===== src/rtl/mu0_pkg.sv =====
`default_nettype none
// +--------------------------------------------------------------------------+
// | mu0_pkg                                                                  |
// | Shared opcodes, state encodings, ALU codes and control bundle for MU0.   |
// | Revision: 1.0                                                            |
// +--------------------------------------------------------------------------+
package mu0_pkg;

  typedef logic [1:0] state_t;

  localparam state_t S_FETCH = 2'd0;
  localparam state_t S_EXEC  = 2'd1;
  localparam state_t S_HALT  = 2'd2;
  localparam state_t S_PAUSE = 2'd3;

  localparam logic [3:0] OP_LDA = 4'h0;
  localparam logic [3:0] OP_STA = 4'h1;
  localparam logic [3:0] OP_ADD = 4'h2;
  localparam logic [3:0] OP_SUB = 4'h3;
  localparam logic [3:0] OP_JMP = 4'h4;
  localparam logic [3:0] OP_JGE = 4'h5;
  localparam logic [3:0] OP_JNE = 4'h6;
  localparam logic [3:0] OP_STP = 4'h7;

  localparam logic [1:0] ALU_PASSY = 2'b00;
  localparam logic [1:0] ALU_ADD   = 2'b01;
  localparam logic [1:0] ALU_INC   = 2'b10;
  localparam logic [1:0] ALU_SUB   = 2'b11;

  typedef struct packed {
    logic       x_sel;
    logic       y_sel;
    logic       addr_sel;
    logic [1:0] alu_fs;
    logic       acc_en;
    logic       pc_en;
    logic       ir_en;
    logic       rd;
    logic       wr;
    logic       halted;
  } ctrl_t;

  localparam ctrl_t CTRL_IDLE = '0;

endpackage
`default_nettype wire


===== src/rtl/mu0_step_edge.sv =====
`default_nettype none
// +--------------------------------------------------------------------------+
// | mu0_step_edge                                                            |
// | Registered rising-edge detector for the single-step request.             |
// | Revision: 1.0                                                            |
// +--------------------------------------------------------------------------+
module mu0_step_edge (
  input  logic Clk,
  input  logic Reset,
  input  logic Step,
  output logic rise
);

  logic r_step_s;
  logic r_step_q;

  // Both samples reset high so a Step held through reset is not seen as an edge.
  always_ff @(posedge Clk or posedge Reset) begin
    if (Reset) begin
      r_step_s <= 1'b1;
      r_step_q <= 1'b1;
    end else begin
      r_step_s <= Step;
      r_step_q <= r_step_s;
    end
  end

  assign rise = r_step_s & ~r_step_q;

endmodule
`default_nettype wire


===== src/rtl/mu0_ctrl_fsm.sv =====
`default_nettype none
// +--------------------------------------------------------------------------+
// | mu0_ctrl_fsm                                                             |
// | MU0 fetch/execute control sequencer. Optional MU0_SINGLE_STEP_EN adds    |
// | a Step input and a PAUSE state between instructions.                     |
// | Revision: 1.0                                                            |
// +--------------------------------------------------------------------------+
module mu0_ctrl_fsm
  import mu0_pkg::*;
#(
  parameter int OPW    = 4,
  parameter int ALU_FW = 2
) (
  input  logic              Clk,
  input  logic              Reset,
`ifdef MU0_SINGLE_STEP_EN
  input  logic              Step,
`endif
  input  logic [OPW-1:0]    F,
  input  logic              N,
  input  logic              Z,
  output logic              X_sel,
  output logic              Y_sel,
  output logic              Addr_sel,
  output logic [ALU_FW-1:0] ALU_fs,
  output logic              Acc_En,
  output logic              PC_En,
  output logic              IR_En,
  output logic              Rd,
  output logic              Wr,
  output logic              Halted
);

  state_t r_state;
  state_t w_next;
  ctrl_t  w_ctrl;

`ifdef MU0_SINGLE_STEP_EN
  localparam state_t c_reset_state = S_PAUSE;
  localparam state_t c_exec_next   = S_PAUSE;
  logic w_resume;

  mu0_step_edge u_step_edge (
    .Clk   (Clk),
    .Reset (Reset),
    .Step  (Step),
    .rise  (w_resume)
  );
`else
  localparam state_t c_reset_state = S_FETCH;
  localparam state_t c_exec_next   = S_FETCH;
`endif

  always_ff @(posedge Clk or posedge Reset) begin
    if (Reset) r_state <= c_reset_state;
    else       r_state <= w_next;
  end

  always_comb begin
    w_next = r_state;
    case (r_state)
      S_FETCH: w_next = S_EXEC;
      S_EXEC:  w_next = (F == OP_STP) ? S_HALT : c_exec_next;
      S_HALT:  w_next = S_HALT;
`ifdef MU0_SINGLE_STEP_EN
      S_PAUSE: w_next = w_resume ? S_FETCH : S_PAUSE;
`endif
      default: w_next = c_reset_state;
    endcase
  end

  // Reset gates every output so the async-reset FETCH state does not leak strobes.
  always_comb begin
    w_ctrl = CTRL_IDLE;
    if (!Reset) begin
      case (r_state)
        S_FETCH: begin
          w_ctrl.addr_sel = 1'b0;
          w_ctrl.rd       = 1'b1;
          w_ctrl.ir_en    = 1'b1;
          w_ctrl.x_sel    = 1'b1;
          w_ctrl.alu_fs   = ALU_INC;
          w_ctrl.pc_en    = 1'b1;
        end
        S_EXEC: begin
          case (F)
            OP_LDA: begin
              w_ctrl.addr_sel = 1'b1;
              w_ctrl.rd       = 1'b1;
              w_ctrl.alu_fs   = ALU_PASSY;
              w_ctrl.acc_en   = 1'b1;
            end
            OP_STA: begin
              w_ctrl.addr_sel = 1'b1;
              w_ctrl.wr       = 1'b1;
            end
            OP_ADD, OP_SUB: begin
              w_ctrl.addr_sel = 1'b1;
              w_ctrl.rd       = 1'b1;
              w_ctrl.alu_fs   = (F == OP_SUB) ? ALU_SUB : ALU_ADD;
              w_ctrl.acc_en   = 1'b1;
            end
            OP_JMP, OP_JGE, OP_JNE: begin
              w_ctrl.y_sel  = 1'b1;
              w_ctrl.alu_fs = ALU_PASSY;
              w_ctrl.pc_en  = (F == OP_JMP) | ((F == OP_JGE) & ~N) | ((F == OP_JNE) & ~Z);
            end
            default: w_ctrl = CTRL_IDLE;
          endcase
        end
        S_HALT:  w_ctrl.halted = 1'b1;
        default: w_ctrl = CTRL_IDLE;
      endcase
    end
  end

  assign X_sel    = w_ctrl.x_sel;
  assign Y_sel    = w_ctrl.y_sel;
  assign Addr_sel = w_ctrl.addr_sel;
  assign ALU_fs   = ALU_FW'(w_ctrl.alu_fs);
  assign Acc_En   = w_ctrl.acc_en;
  assign PC_En    = w_ctrl.pc_en;
  assign IR_En    = w_ctrl.ir_en;
  assign Rd       = w_ctrl.rd;
  assign Wr       = w_ctrl.wr;
  assign Halted   = w_ctrl.halted;

endmodule
`default_nettype wire


===== config.mk =====
export PLATFORM = ihp-sg13g2
export DESIGN_NAME = mu0_ctrl_fsm
export DESIGN_NICKNAME = d
export VERILOG_FILES = /design/src/rtl/mu0_pkg.sv /design/src/rtl/mu0_step_edge.sv /design/src/rtl/mu0_ctrl_fsm.sv
export SDC_FILE = /design/constraint.sdc
export NUM_CORES = 1
export LEC_CHECK = 0
export ABC_CLOCK_PERIOD_IN_PS = 2040
export BUFFER_PORTS_ARGS = -buffer_cell sg13g2_buf_2
export CAP_MARGIN = 20
export CELL_PAD_IN_SITES_DETAIL_PLACEMENT = 0
export CELL_PAD_IN_SITES_GLOBAL_PLACEMENT = 2
export CORE_AREA = 24 24 87 90
export CTS_BUF_LIST = sg13g2_buf_4
export CTS_CLUSTER_DIAMETER = 30
export DETAILED_ROUTE_END_ITERATION = 8
export DIE_AREA = 0 0 111 114
export PLACE_DENSITY = 0.5
export SLEW_MARGIN = 20
export SYNTH_ARGS = -nofsm -noshare
export SYNTH_HDL_FRONTEND = slang
export SYNTH_SLANG_ARGS = --single-unit

===== constraint.sdc =====
create_clock -name Clk -period 2.04 [get_ports Clk]
set_input_delay 0.408 -clock Clk [delete_from_list [all_inputs] [get_ports Clk]]
set_output_delay 0.408 -clock Clk [all_outputs]
set_load 0.005 [all_outputs]

* Yosys cells after proc, flatten, opt, wreduce, memory -nomap -nowiden *
Cells that the tools add are included.

storage, ports and cells
  bits of input ports = 8
  logic and storage cells = 39
  register bits = 2
  output and inout port bits = 11

operators by class
  multiplexer cells = 17
  bitwise operators = 6
  reduce and logical (&&, ||, !) cells = 6
  eq/ne operators = 9

operators with widths
  kind                                                  count
  equality test 4 x 3 -> 1 bit (second input constant)  4
  one-hot mux 3 bit (2 select lines)                    2
  two-way mux 11 bit                                    1
  two-way mux 1 bit                                     10
  equality test 4 x 2 -> 1 bit (second input constant)  2
  two-way mux 2 bit                                     3
  one-hot mux 2 bit (3 select lines)                    1
  OR reduction 3 bit                                    2
  equality test 4 x 1 -> 1 bit (second input constant)  1
  logical NOT 4 bit                                     1
  OR reduction 4 bit                                    1
  bitwise AND 1 bit                                     2
  equality test 2 x 1 -> 1 bit (second input constant)  1
  equality test 2 bit (second input constant)           1
  logical NOT 2 bit                                     1
  NOT 1 bit                                             2
  OR 1 bit                                              2
  OR reduction 2 bit                                    1

* Logic depth before layout (Yosys ltp) *
Gate-level depths: netlist of run 1.

  depth after elaboration = 7
  gate-level depth with buffers = 4
  depth with buffers taken out = 4

* Worst setup path after synthesis of run 1 *
No wires, ideal clock.

  path type = input -> output
  from = input port F[3]
  to = output port PC_En
  stages on the path = 3
  buffers on the path = 0
  arrival = 0.795 ns
  required time = 1.632 ns
  slack = 0.837 ns
  path through = nand2b_2 -> nor4_2 -> a21o_1

on the way
  longest elaborated chain between the ends = 7
  elaborated cells between the ends (all ways) = 11
  those cells by class = eq/ne: 3; mux: 3; bitwise: 4; reduce/logical: 1

RTL lines
  item                                    RTL line                                 RTL
  start: declaration                      mu0_ctrl_fsm.sv:19                       input logic [OPW-1:0] F,
  equality test 4 x 3 -> 1 bit            mu0_ctrl_fsm.sv:86, mu0_ctrl_fsm.sv:106
  bitwise AND 1 bit                       mu0_ctrl_fsm.sv:106                      w_ctrl.pc_en = (F == OP_JMP) | ((F == OP_JGE) & ~N) | ((F == OP_JNE) & ~Z);
  OR 1 bit (2 in a row)                   mu0_ctrl_fsm.sv:106
  two-way mux 1 bit (*)                   mu0_ctrl_fsm.sv:86                       case (F)
  one-hot mux 3 bit (2 select lines) (*)  mu0_ctrl_fsm.sv:76                       case (r_state)
  two-way mux 11 bit (*)                  mu0_ctrl_fsm.sv:75                       if (!Reset) begin
  end: declaration                        mu0_ctrl_fsm.sv:27                       output logic PC_En,

Every way passes the cells marked *; elsewhere a longest branch is shown, timed or not.

* Final worst setup path of run 1 *
Same ends and word-level chain as after synthesis.

==> metrics, run 1 <==
clk slew on worst S/H paths=0.02 ns; Int Power=162 uW; GRT overflow=0; yosys warns=1; Max Root-Sink Buffers=2; DR WL Metal4=0 um; max-fanout violation count=0; pwr/cell area=403 mW/mm2; LEAKAGE=201 nW; synthesized flop and latch total=2; Core Box Area=0.00380 mm2; min Tclk post-route=1.37 ns; final setup violation count=0; worst hold-check path type=flop to flop; CTS Buf Count=3; wire length on Metal2=613 um; Final HPWL DP=1180 um; final hold vios=0; worst r2r dst=r_state[1]; worst reg2reg path startpoint=r_state[1]; status=completed; top-area cell type share of the netlist area=0.280; Tightest Pin Transition=0.134 ns; Max transition margin=0.947; post-synth cell types=16; register area=98.0 um2; Max VDD drop=2.02 mV; CP Capture Point=PC_En; GRT Total Usage=0.0157; via/cell ratio=5.11; detailed-route via count=240; GP Congestion=0.487; initial antenna violation count=0; Syn Area/Cell=13.0 um2; row cnt=16; Die X=111 um; ranking of synthesized cells by area=dfrbpq_1, nor4_2, and2_1; H-tree depth=1; Detail Route Antenna Nets=0; max reg flops=2; Crit. End Element=primary output; Multi-input gate area=227 um2; post-cts resize count=0; detailed-router iteration count before antenna repair=2; CTS hold repair buffers=0; Crit. Startpoint=F[3]; commonest non-fill, non-tap cell in the layout=buf_2; Routed WL=1300 um; fin nets=57; CTS tree=built; die span in y=114 um; CP Max Fanout=2; Req. time, crit path=1.63 ns; number of clock sinks=2; Max Cap Viol=0; Starting Density=0.0921; Gate power share=0.331; pins over their slew limit=0; total power=222 uW; I/O Buffers=18; vias in the first global route=297; WL/cell=27.6 um; hold_ws=0.305 ns; Clock Skews=0.000165 ns; RSZ-0062 raised after global routing=no; crit share post-route=0.672; Setup TNS=0 ns; Synth area leader=dfrbpq_1; r2r worst-path depth=3; Worst R2R Setup Slack=1.40 ns; # Taps=0; Layout Area Growth over Synthesis=57.0%; pin count of the biggest net entering global routing=6; number of I/O pins=19; Clk pwr share=0.304; Fillers=308; # diodes=0; Psw=59.9 uW; sequential share of power=0.364; highest-count cells in the layout ignoring fill and taps=buf_2, and2_1, buf_4; Metal3 wire len=684 um; CP arrival=0.96 ns; post-layout instance area=550 um2; Syn Nets=35; share of the yosys chip area belonging to registers=0.280; synthesized area=350 um2; Starting DRT DRC Count=11; largest register by flop count=r_state; Setup CP Type=input pin to primary output; sw frac=0.270; first-pass GRT wire length=1960 um; die area=0.0127 mm2; FMAX=0.730 GHz; ratio of cells with drive above 1 in the final layout=0.574; Setup Buffers After CTS=0; startpoint types=input pin; Placed Area=506 um2; drc violations=0; Clk Latency, worst-skew pair=0.15 ns; Mapped Cells=27; Largest regs=r_state x2; CTS Root Cell=buf_4
[through the flow]
stage               utilization  worst slack (ns)  cells
floorplan                     -             0.837     27
global placement          0.133             0.668     44
detailed placement        0.133             0.657     44
CTS                       0.145             0.657     47
finish                    0.145             0.670     47
global route              0.145             0.601     47
[cells in the mapped netlist]
cell type and number:
nor2b_1 2, nand2_1 2, dfrbpq_1 2, inv_2 1, a22oi_1 1, o21ai_1 2, buf_1 1, inv_1 2
nor4_2 2, nand2b_2 2, or2_1 1, nand2_2 1, a21o_1 1, nor3_1 1, and2_1 4, nor2_1 2
[power by group through the flow]
stage	Clock [mW]	Sequential, mW	Combinational, mW
4_1_cts	0.0698	0.0808	0.0781
2_1_floorplan	0	0.0785	0.0370
6_report	0.0675	0.0808	0.0734
3_3_place_gp	0	0.0819	0.0776
5_1_grt	0.0755	0.0821	0.0861
3_5_place_dp	0	0.0811	0.0777
[cells by family (layout without fill, tap and decap cells)]
logic type,after synthesis,count (layout),synth area share
simple gates,17,17,0.529
compound gates,4,4,0.119
buf+inv,4,24,0.0725
flops,2,2,0.280
[per-layer routing]
layer	vias up	GRT usage	part of all wire
Metal3	0	0.0290	0.53
Metal2	111	0.0343	0.47
Metal1	129	-	-
Metal5	-	0	0
Metal4	0	0	0
[worst min path at each step]
stage | start | end | cells past startpoint
after floorplan | r_state[1] | r_state[0] | 1
after global placement | r_state[1] | r_state[0] | 1
after detailed placement | r_state[1] | r_state[0] | 1
after CTS | r_state[1] | r_state[0] | 1
after global routing | r_state[1] | r_state[0] | 1
final | r_state[1] | r_state[0] | 1
[worst max-delay path, stage by stage]
cell and delay [ns]:
buf_2 0.07, nand2b_2 0.11, nor4_2 0.16, a21o_1 0.14
buf_2 0.08
[cell type report]
cell class              count  area share
clock buffers               3      0.0792
inverters                   3      0.0330
multi-input cells          21       0.413
flip-flops and latches      2       0.178
repair buffers             18       0.297
Power figures use the tool's default switching activity.
==> inputs of run 2 (changes only) <==
--- a/config.mk
+++ b/config.mk
@@ -5,7 +5,7 @@
 export SDC_FILE = /design/constraint.sdc
 export NUM_CORES = 1
 export LEC_CHECK = 0
-export ABC_CLOCK_PERIOD_IN_PS = 2040
+export ABC_CLOCK_PERIOD_IN_PS = 1100
 export BUFFER_PORTS_ARGS = -buffer_cell sg13g2_buf_2
 export CAP_MARGIN = 20
 export CELL_PAD_IN_SITES_DETAIL_PLACEMENT = 0
@@ -15,7 +15,7 @@
 export CTS_CLUSTER_DIAMETER = 30
 export DETAILED_ROUTE_END_ITERATION = 8
 export DIE_AREA = 0 0 111 114
-export PLACE_DENSITY = 0.5
+export PLACE_DENSITY = 0.51
 export SLEW_MARGIN = 20
 export SYNTH_ARGS = -nofsm -noshare
 export SYNTH_HDL_FRONTEND = slang
==> constraint.sdc (replaced) <==
create_clock -name Clk -period 1.1 [get_ports Clk]
set_input_delay 0.22 -clock Clk [delete_from_list [all_inputs] [get_ports Clk]]
set_output_delay 0.22 -clock Clk [all_outputs]
set_load 0.005 [all_outputs]
==> metrics, run 2 (synthesized netlist as in run 1, its figures left out) <==
status=completed; Die X=111 um (unchanged); Final HPWL DP=1170 um (-0.60%); die span in y=114 um (unchanged); Setup CP Type=flop to primary output; Layout Area Growth over Synthesis=60.6%; crit share post-route=0.918; Crit. Startpoint=r_state[1]; detailed-route via count=223 (-7.1%); I/O Buffers=18 (unchanged); worst reg2reg path startpoint=r_state[1]; CP Max Fanout=4 (+2); number of I/O pins=19 (unchanged); GP Congestion=0.486 (-0.12%); pwr/cell area=741 mW/mm2 (+84%); Clock Skews=0.0000500 ns (-0.000115 ns); commonest non-fill, non-tap cell in the layout=buf_2; GRT Metal4 Usage=0 (unchanged); Starting DRT DRC Count=8 (-3); worst r2r dst=r_state[1]; vias in the first global route=270 (-9.1%); setup ws final=0.0900 ns (-0.580 ns); row cnt=16 (unchanged); r2r worst-path depth=3 (unchanged); final setup violation count=0 (unchanged); Metal2 Resource Use GR=0.0424 (+0.00810); number of clock sinks=2 (unchanged); first-pass GRT wire length=1990 um (+1.5%); CP Capture Point=PC_En; drc violations=0 (unchanged); Hold Crit Depth=1 (unchanged); startpoint types=flop; fin nets=58 (+1.8%); CTS hold repair buffers=0 (unchanged); Routed WL=1330 um (+2.2%); GRT overflow=0 (unchanged); min Tclk post-route=1.01 ns; # Taps=0 (unchanged); LEAKAGE=201 nW (about the same); Crit. End Element=primary output; Place WS=0.0881 ns (-0.569 ns); # diodes=0 (unchanged); Max VDD drop=0.794 mV (-61%); worst hold-check path type=flop to flop; max-fanout violation count=0 (unchanged); pin count of the biggest net entering global routing=6 (unchanged); CTS tree=built; Detail Route Antenna Nets=0 (unchanged); highest-count cells in the layout ignoring fill and taps=buf_2, and2_1, buf_4; Max Root-Sink Buffers=2 (unchanged); Worst R2R Setup Slack=0.48 ns (-0.92 ns); pins over their slew limit=0 (unchanged); Clk Latency, worst-skew pair=0.15 ns (about the same); clk slew on worst S/H paths=0.02 ns (about the same); via/cell ratio=4.65 (-9.0%); FMAX=0.990 GHz; busiest grt layer=Metal2; RSZ-0062 raised after global routing=no; Req. time, crit path=0.88 ns (-0.75 ns); Max Cap Viol=0 (unchanged); initial antenna violation count=0 (unchanged); largest register by flop count=r_state; H-tree depth=1 (unchanged); Metal3 Track Usage GR=0.0239 (-0.00512); die area=0.0127 mm2 (unchanged); Tightest Pin Transition=0.135 ns (+0.00167 ns); ratio of cells with drive above 1 in the final layout=0.604 (+0.0297); final hold vios=0 (unchanged); Largest regs=r_state x2; max reg flops=2 (unchanged); CTS Buf Count=3 (unchanged); GRT Total Usage=0.0159 (+0.000247); Setup TNS=0 ns (unchanged); Max transition margin=0.946 (about the same); WL/cell=27.6 um (about the same); detailed-router iteration count before antenna repair=4 (+2); Starting Density=0.0921 (unchanged); CP arrival=0.79 ns (-0.17 ns); CTS Root Cell=buf_4; Core Box Area=0.00380 mm2 (unchanged)
==> run 2: cell types whose count changed in the layout (fill, tap and decap cells not counted) <==
cell,previous run,this run
dfrbpq_1,2,1
dfrbpq_2,0,1
nand2_1,2,1
nand2_2,1,2
buf_1,0,1
==> run 2: timing repair <==
item	in CTS	in global routing
setup endpoints to repair	0	6
gates resized for setup	0	2
endpoints found under the hold margin	0	0
setup buffers	0	1
==> run 2: per-stage QoR <==
stage	std cells	cell area, um2	power [mW]	hold WS (ns)	utilization
floorplan	27	350	0.214	0.269	-
global placement	44	506	0.294	0.306	0.133
detailed placement	44	506	0.294	0.308	0.133
CTS	47	550	0.424	0.316	0.145
global route	48	562	0.455	0.302	0.148
finish	48	562	0.417	0.289	0.148
==> run 2: worst min-delay path by stage <==
| stage | startpoint | to | slack, ns |
|---|---|---|---|
| global placement | r_state[1] | r_state[0] | 0.31 |
| CTS | r_state[1] | r_state[0] | 0.32 |
| finish | r_state[1] | r_state[0] | 0.29 |
| global route | r_state[1] | r_state[0] | 0.30 |
| detailed placement | r_state[1] | r_state[0] | 0.31 |
| floorplan | r_state[1] | r_state[0] | 0.27 |
==> run 2: area by class of cell <==
class | instances | area (um2)
multi-input cells | 21 | 230
fillers | 306 | 3240
repair buffers | 19 | 171
flip-flops and latches | 2 | 99.8
clock buffers | 3 | 43.5
inverters | 3 | 18.1
==> run 2: per-layer routing <==
layer | vias up | routed length [um]
Metal1 | 132 | -
Metal2 | 91 | 745
Metal3 | 0 | 580
Metal4 | 0 | 0
Metal5 | - | 0
==> run 2: critical path: stages (launching register included) <==
cell	delay (ns)
dfrbpq_2	0.19
nand2b_2	0.12
nor4_2	0.12
a21o_1	0.14
buf_2	0.07
==> run 2: power by group <==
| part | internal (mW) | switching, mW | total [mW] |
|---|---|---|---|
| logic | 0.0720 | 0.0678 | 0.140 |
| registers | 0.132 | 0.0192 | 0.151 |
| clock network | 0.0985 | 0.0269 | 0.126 |
==> inputs of run 3 (changes only) <==
--- a/config.mk
+++ b/config.mk
@@ -6,7 +6,7 @@
 export NUM_CORES = 1
 export LEC_CHECK = 0
 export ABC_CLOCK_PERIOD_IN_PS = 1100
-export BUFFER_PORTS_ARGS = -buffer_cell sg13g2_buf_2
+export BUFFER_PORTS_ARGS = -buffer_cell sg13g2_buf_1
 export CAP_MARGIN = 20
 export CELL_PAD_IN_SITES_DETAIL_PLACEMENT = 0
 export CELL_PAD_IN_SITES_GLOBAL_PLACEMENT = 2
==> metrics, run 3 (synthesized netlist as in run 1, its figures left out) <==
total power=400 uW (-4.2%); CTS Buf Count=3 (unchanged); I/O Buffers=18 (unchanged); Starting DRT DRC Count=13 (+5); first-pass GRT wire length=1880 um (-5.4%); register area=98.0 um2 (-1.8%); pwr/cell area=747 mW/mm2 (+0.71%); Largest regs=r_state x2; Hold Crit Depth=1 (unchanged); Max VDD drop=1.65 mV (+110%); Die X=111 um (unchanged); Req. time, crit path=0.88 ns (about the same); commonest non-fill, non-tap cell in the layout=buf_1; Routed WL=1260 um (-4.7%); CTS Root Cell=buf_4; Detail Route Antenna Nets=0 (unchanged); Max Root-Sink Buffers=2 (unchanged); drc violations=0 (unchanged); Layout Area Growth over Synthesis=52.8%; pins over their slew limit=0 (unchanged); Core Box Area=0.00380 mm2 (unchanged); FMAX=0.976 GHz (-1.4%); crit share post-route=0.931 (+0.0128); Clk Latency, worst-skew pair=0.15 ns (about the same); row cnt=16 (unchanged); Multi-input gate area=230 um2 (unchanged); Place WS=0.0910 ns (+0.00290 ns); GRT overflow=0 (unchanged); WL/cell=25.8 um (-6.6%); GP Congestion=0.489 (+0.51%); setup ws final=0.0759 ns (-0.0141 ns); worst hold-check path type=flop to flop; CP arrival=0.80 ns (about the same); number of clock sinks=2 (unchanged); via/cell ratio=4.82 (+3.7%); fin nets=59 (+1.7%); Tightest Pin Transition=0.136 ns (+0.00118 ns); Fillers=299 (-2.3%); CTS tree=built; Crit. End Element=primary output; GRT Total Usage=0.0150 (-0.000904); vias in the first global route=281 (+4.1%); H-tree depth=1 (unchanged); startpoint types=flop; number of I/O pins=19 (unchanged); Clock Skews=0.000184 ns (+0.000134 ns); initial antenna violation count=0 (unchanged); clk slew on worst S/H paths=0.02 ns (about the same); ratio of cells with drive above 1 in the final layout=0.204 (-0.400); # diodes=0 (unchanged); Starting Density=0.0921 (unchanged); pin count of the biggest net entering global routing=6 (unchanged); detailed-route via count=236 (+5.8%); final hold vios=0 (unchanged); Max Cap Viol=0 (unchanged); min Tclk post-route=1.02 ns (+0.0141 ns); max-fanout violation count=0 (unchanged); die span in y=114 um (unchanged); detailed-router iteration count before antenna repair=4 (unchanged); Max transition margin=0.946 (about the same); Setup CP Type=flop to primary output; CP Max Fanout=4 (unchanged); final setup violation count=0 (unchanged); max reg flops=2 (unchanged); Final HPWL DP=1130 um (-3.2%); # Taps=0 (unchanged); status=completed; largest register by flop count=r_state; r2r worst-path depth=3 (unchanged); die area=0.0127 mm2 (unchanged); highest-count cells in the layout ignoring fill and taps=buf_1, and2_1, buf_4; LEAKAGE=203 nW (+0.88%)
## run 3: worst max-delay path, cell delays in order, from the launching register on
cell and delay [ns]:
dfrbpq_1 0.20, nand2b_2 0.13, nor4_2 0.12, a21o_1 0.13, buf_1 0.08
## run 3: path summary, 6_finish.rpt
path / startpoint / to / slack (ns)
max: r_state[1] / PC_En / 0.08
max in group asynchronous: Reset / r_state[0] / 0.64
min in group asynchronous: Reset / r_state[1] / 0.44
min reg2reg: r_state[1] / r_state[0] / 0.32
max reg2reg: r_state[1] / r_state[1] / 0.46
min: r_state[1] / r_state[0] / 0.32
## run 3: final cells by class
class	count	share of cell area
clock buffer	3	0.0814
inverter	3	0.0339
multi-input combinational	21	0.431
sequential	2	0.183
timing repair buffer	20	0.271
## run 3: what timing repair did
action                                 CTS  global route
setup endpoints to repair                0             5
gates resized for setup                  0             1
setup buffers                            0             1
hold buffers                             0             0
endpoints found under the hold margin    0             0
## run 3: report_power, final
part / switching (mW) / internal, mW
Clock: 0.0283 / 0.0986
Combinational: 0.0669 / 0.0564
Sequential: 0.0181 / 0.131
## run 3: metrics by stage
stage	hold WS, ns	setup TNS (ns)	std cells	cell area [um2]	utilization
floorplan	0.269	0	27	350	-
global placement	0.311	0	45	481	0.126
detailed placement	0.305	0	45	481	0.126
CTS	0.317	0	48	524	0.138
global route	0.358	-0.00160	49	535	0.141
finish	0.323	0	49	535	0.141
## run 3: layer usage
layer,share of wire,routed length [um],global-route usage
Metal2,0.55,695,0.0401
Metal3,0.45,565,0.0224
Metal4,0.0024,3,0
Metal5,0,0,0
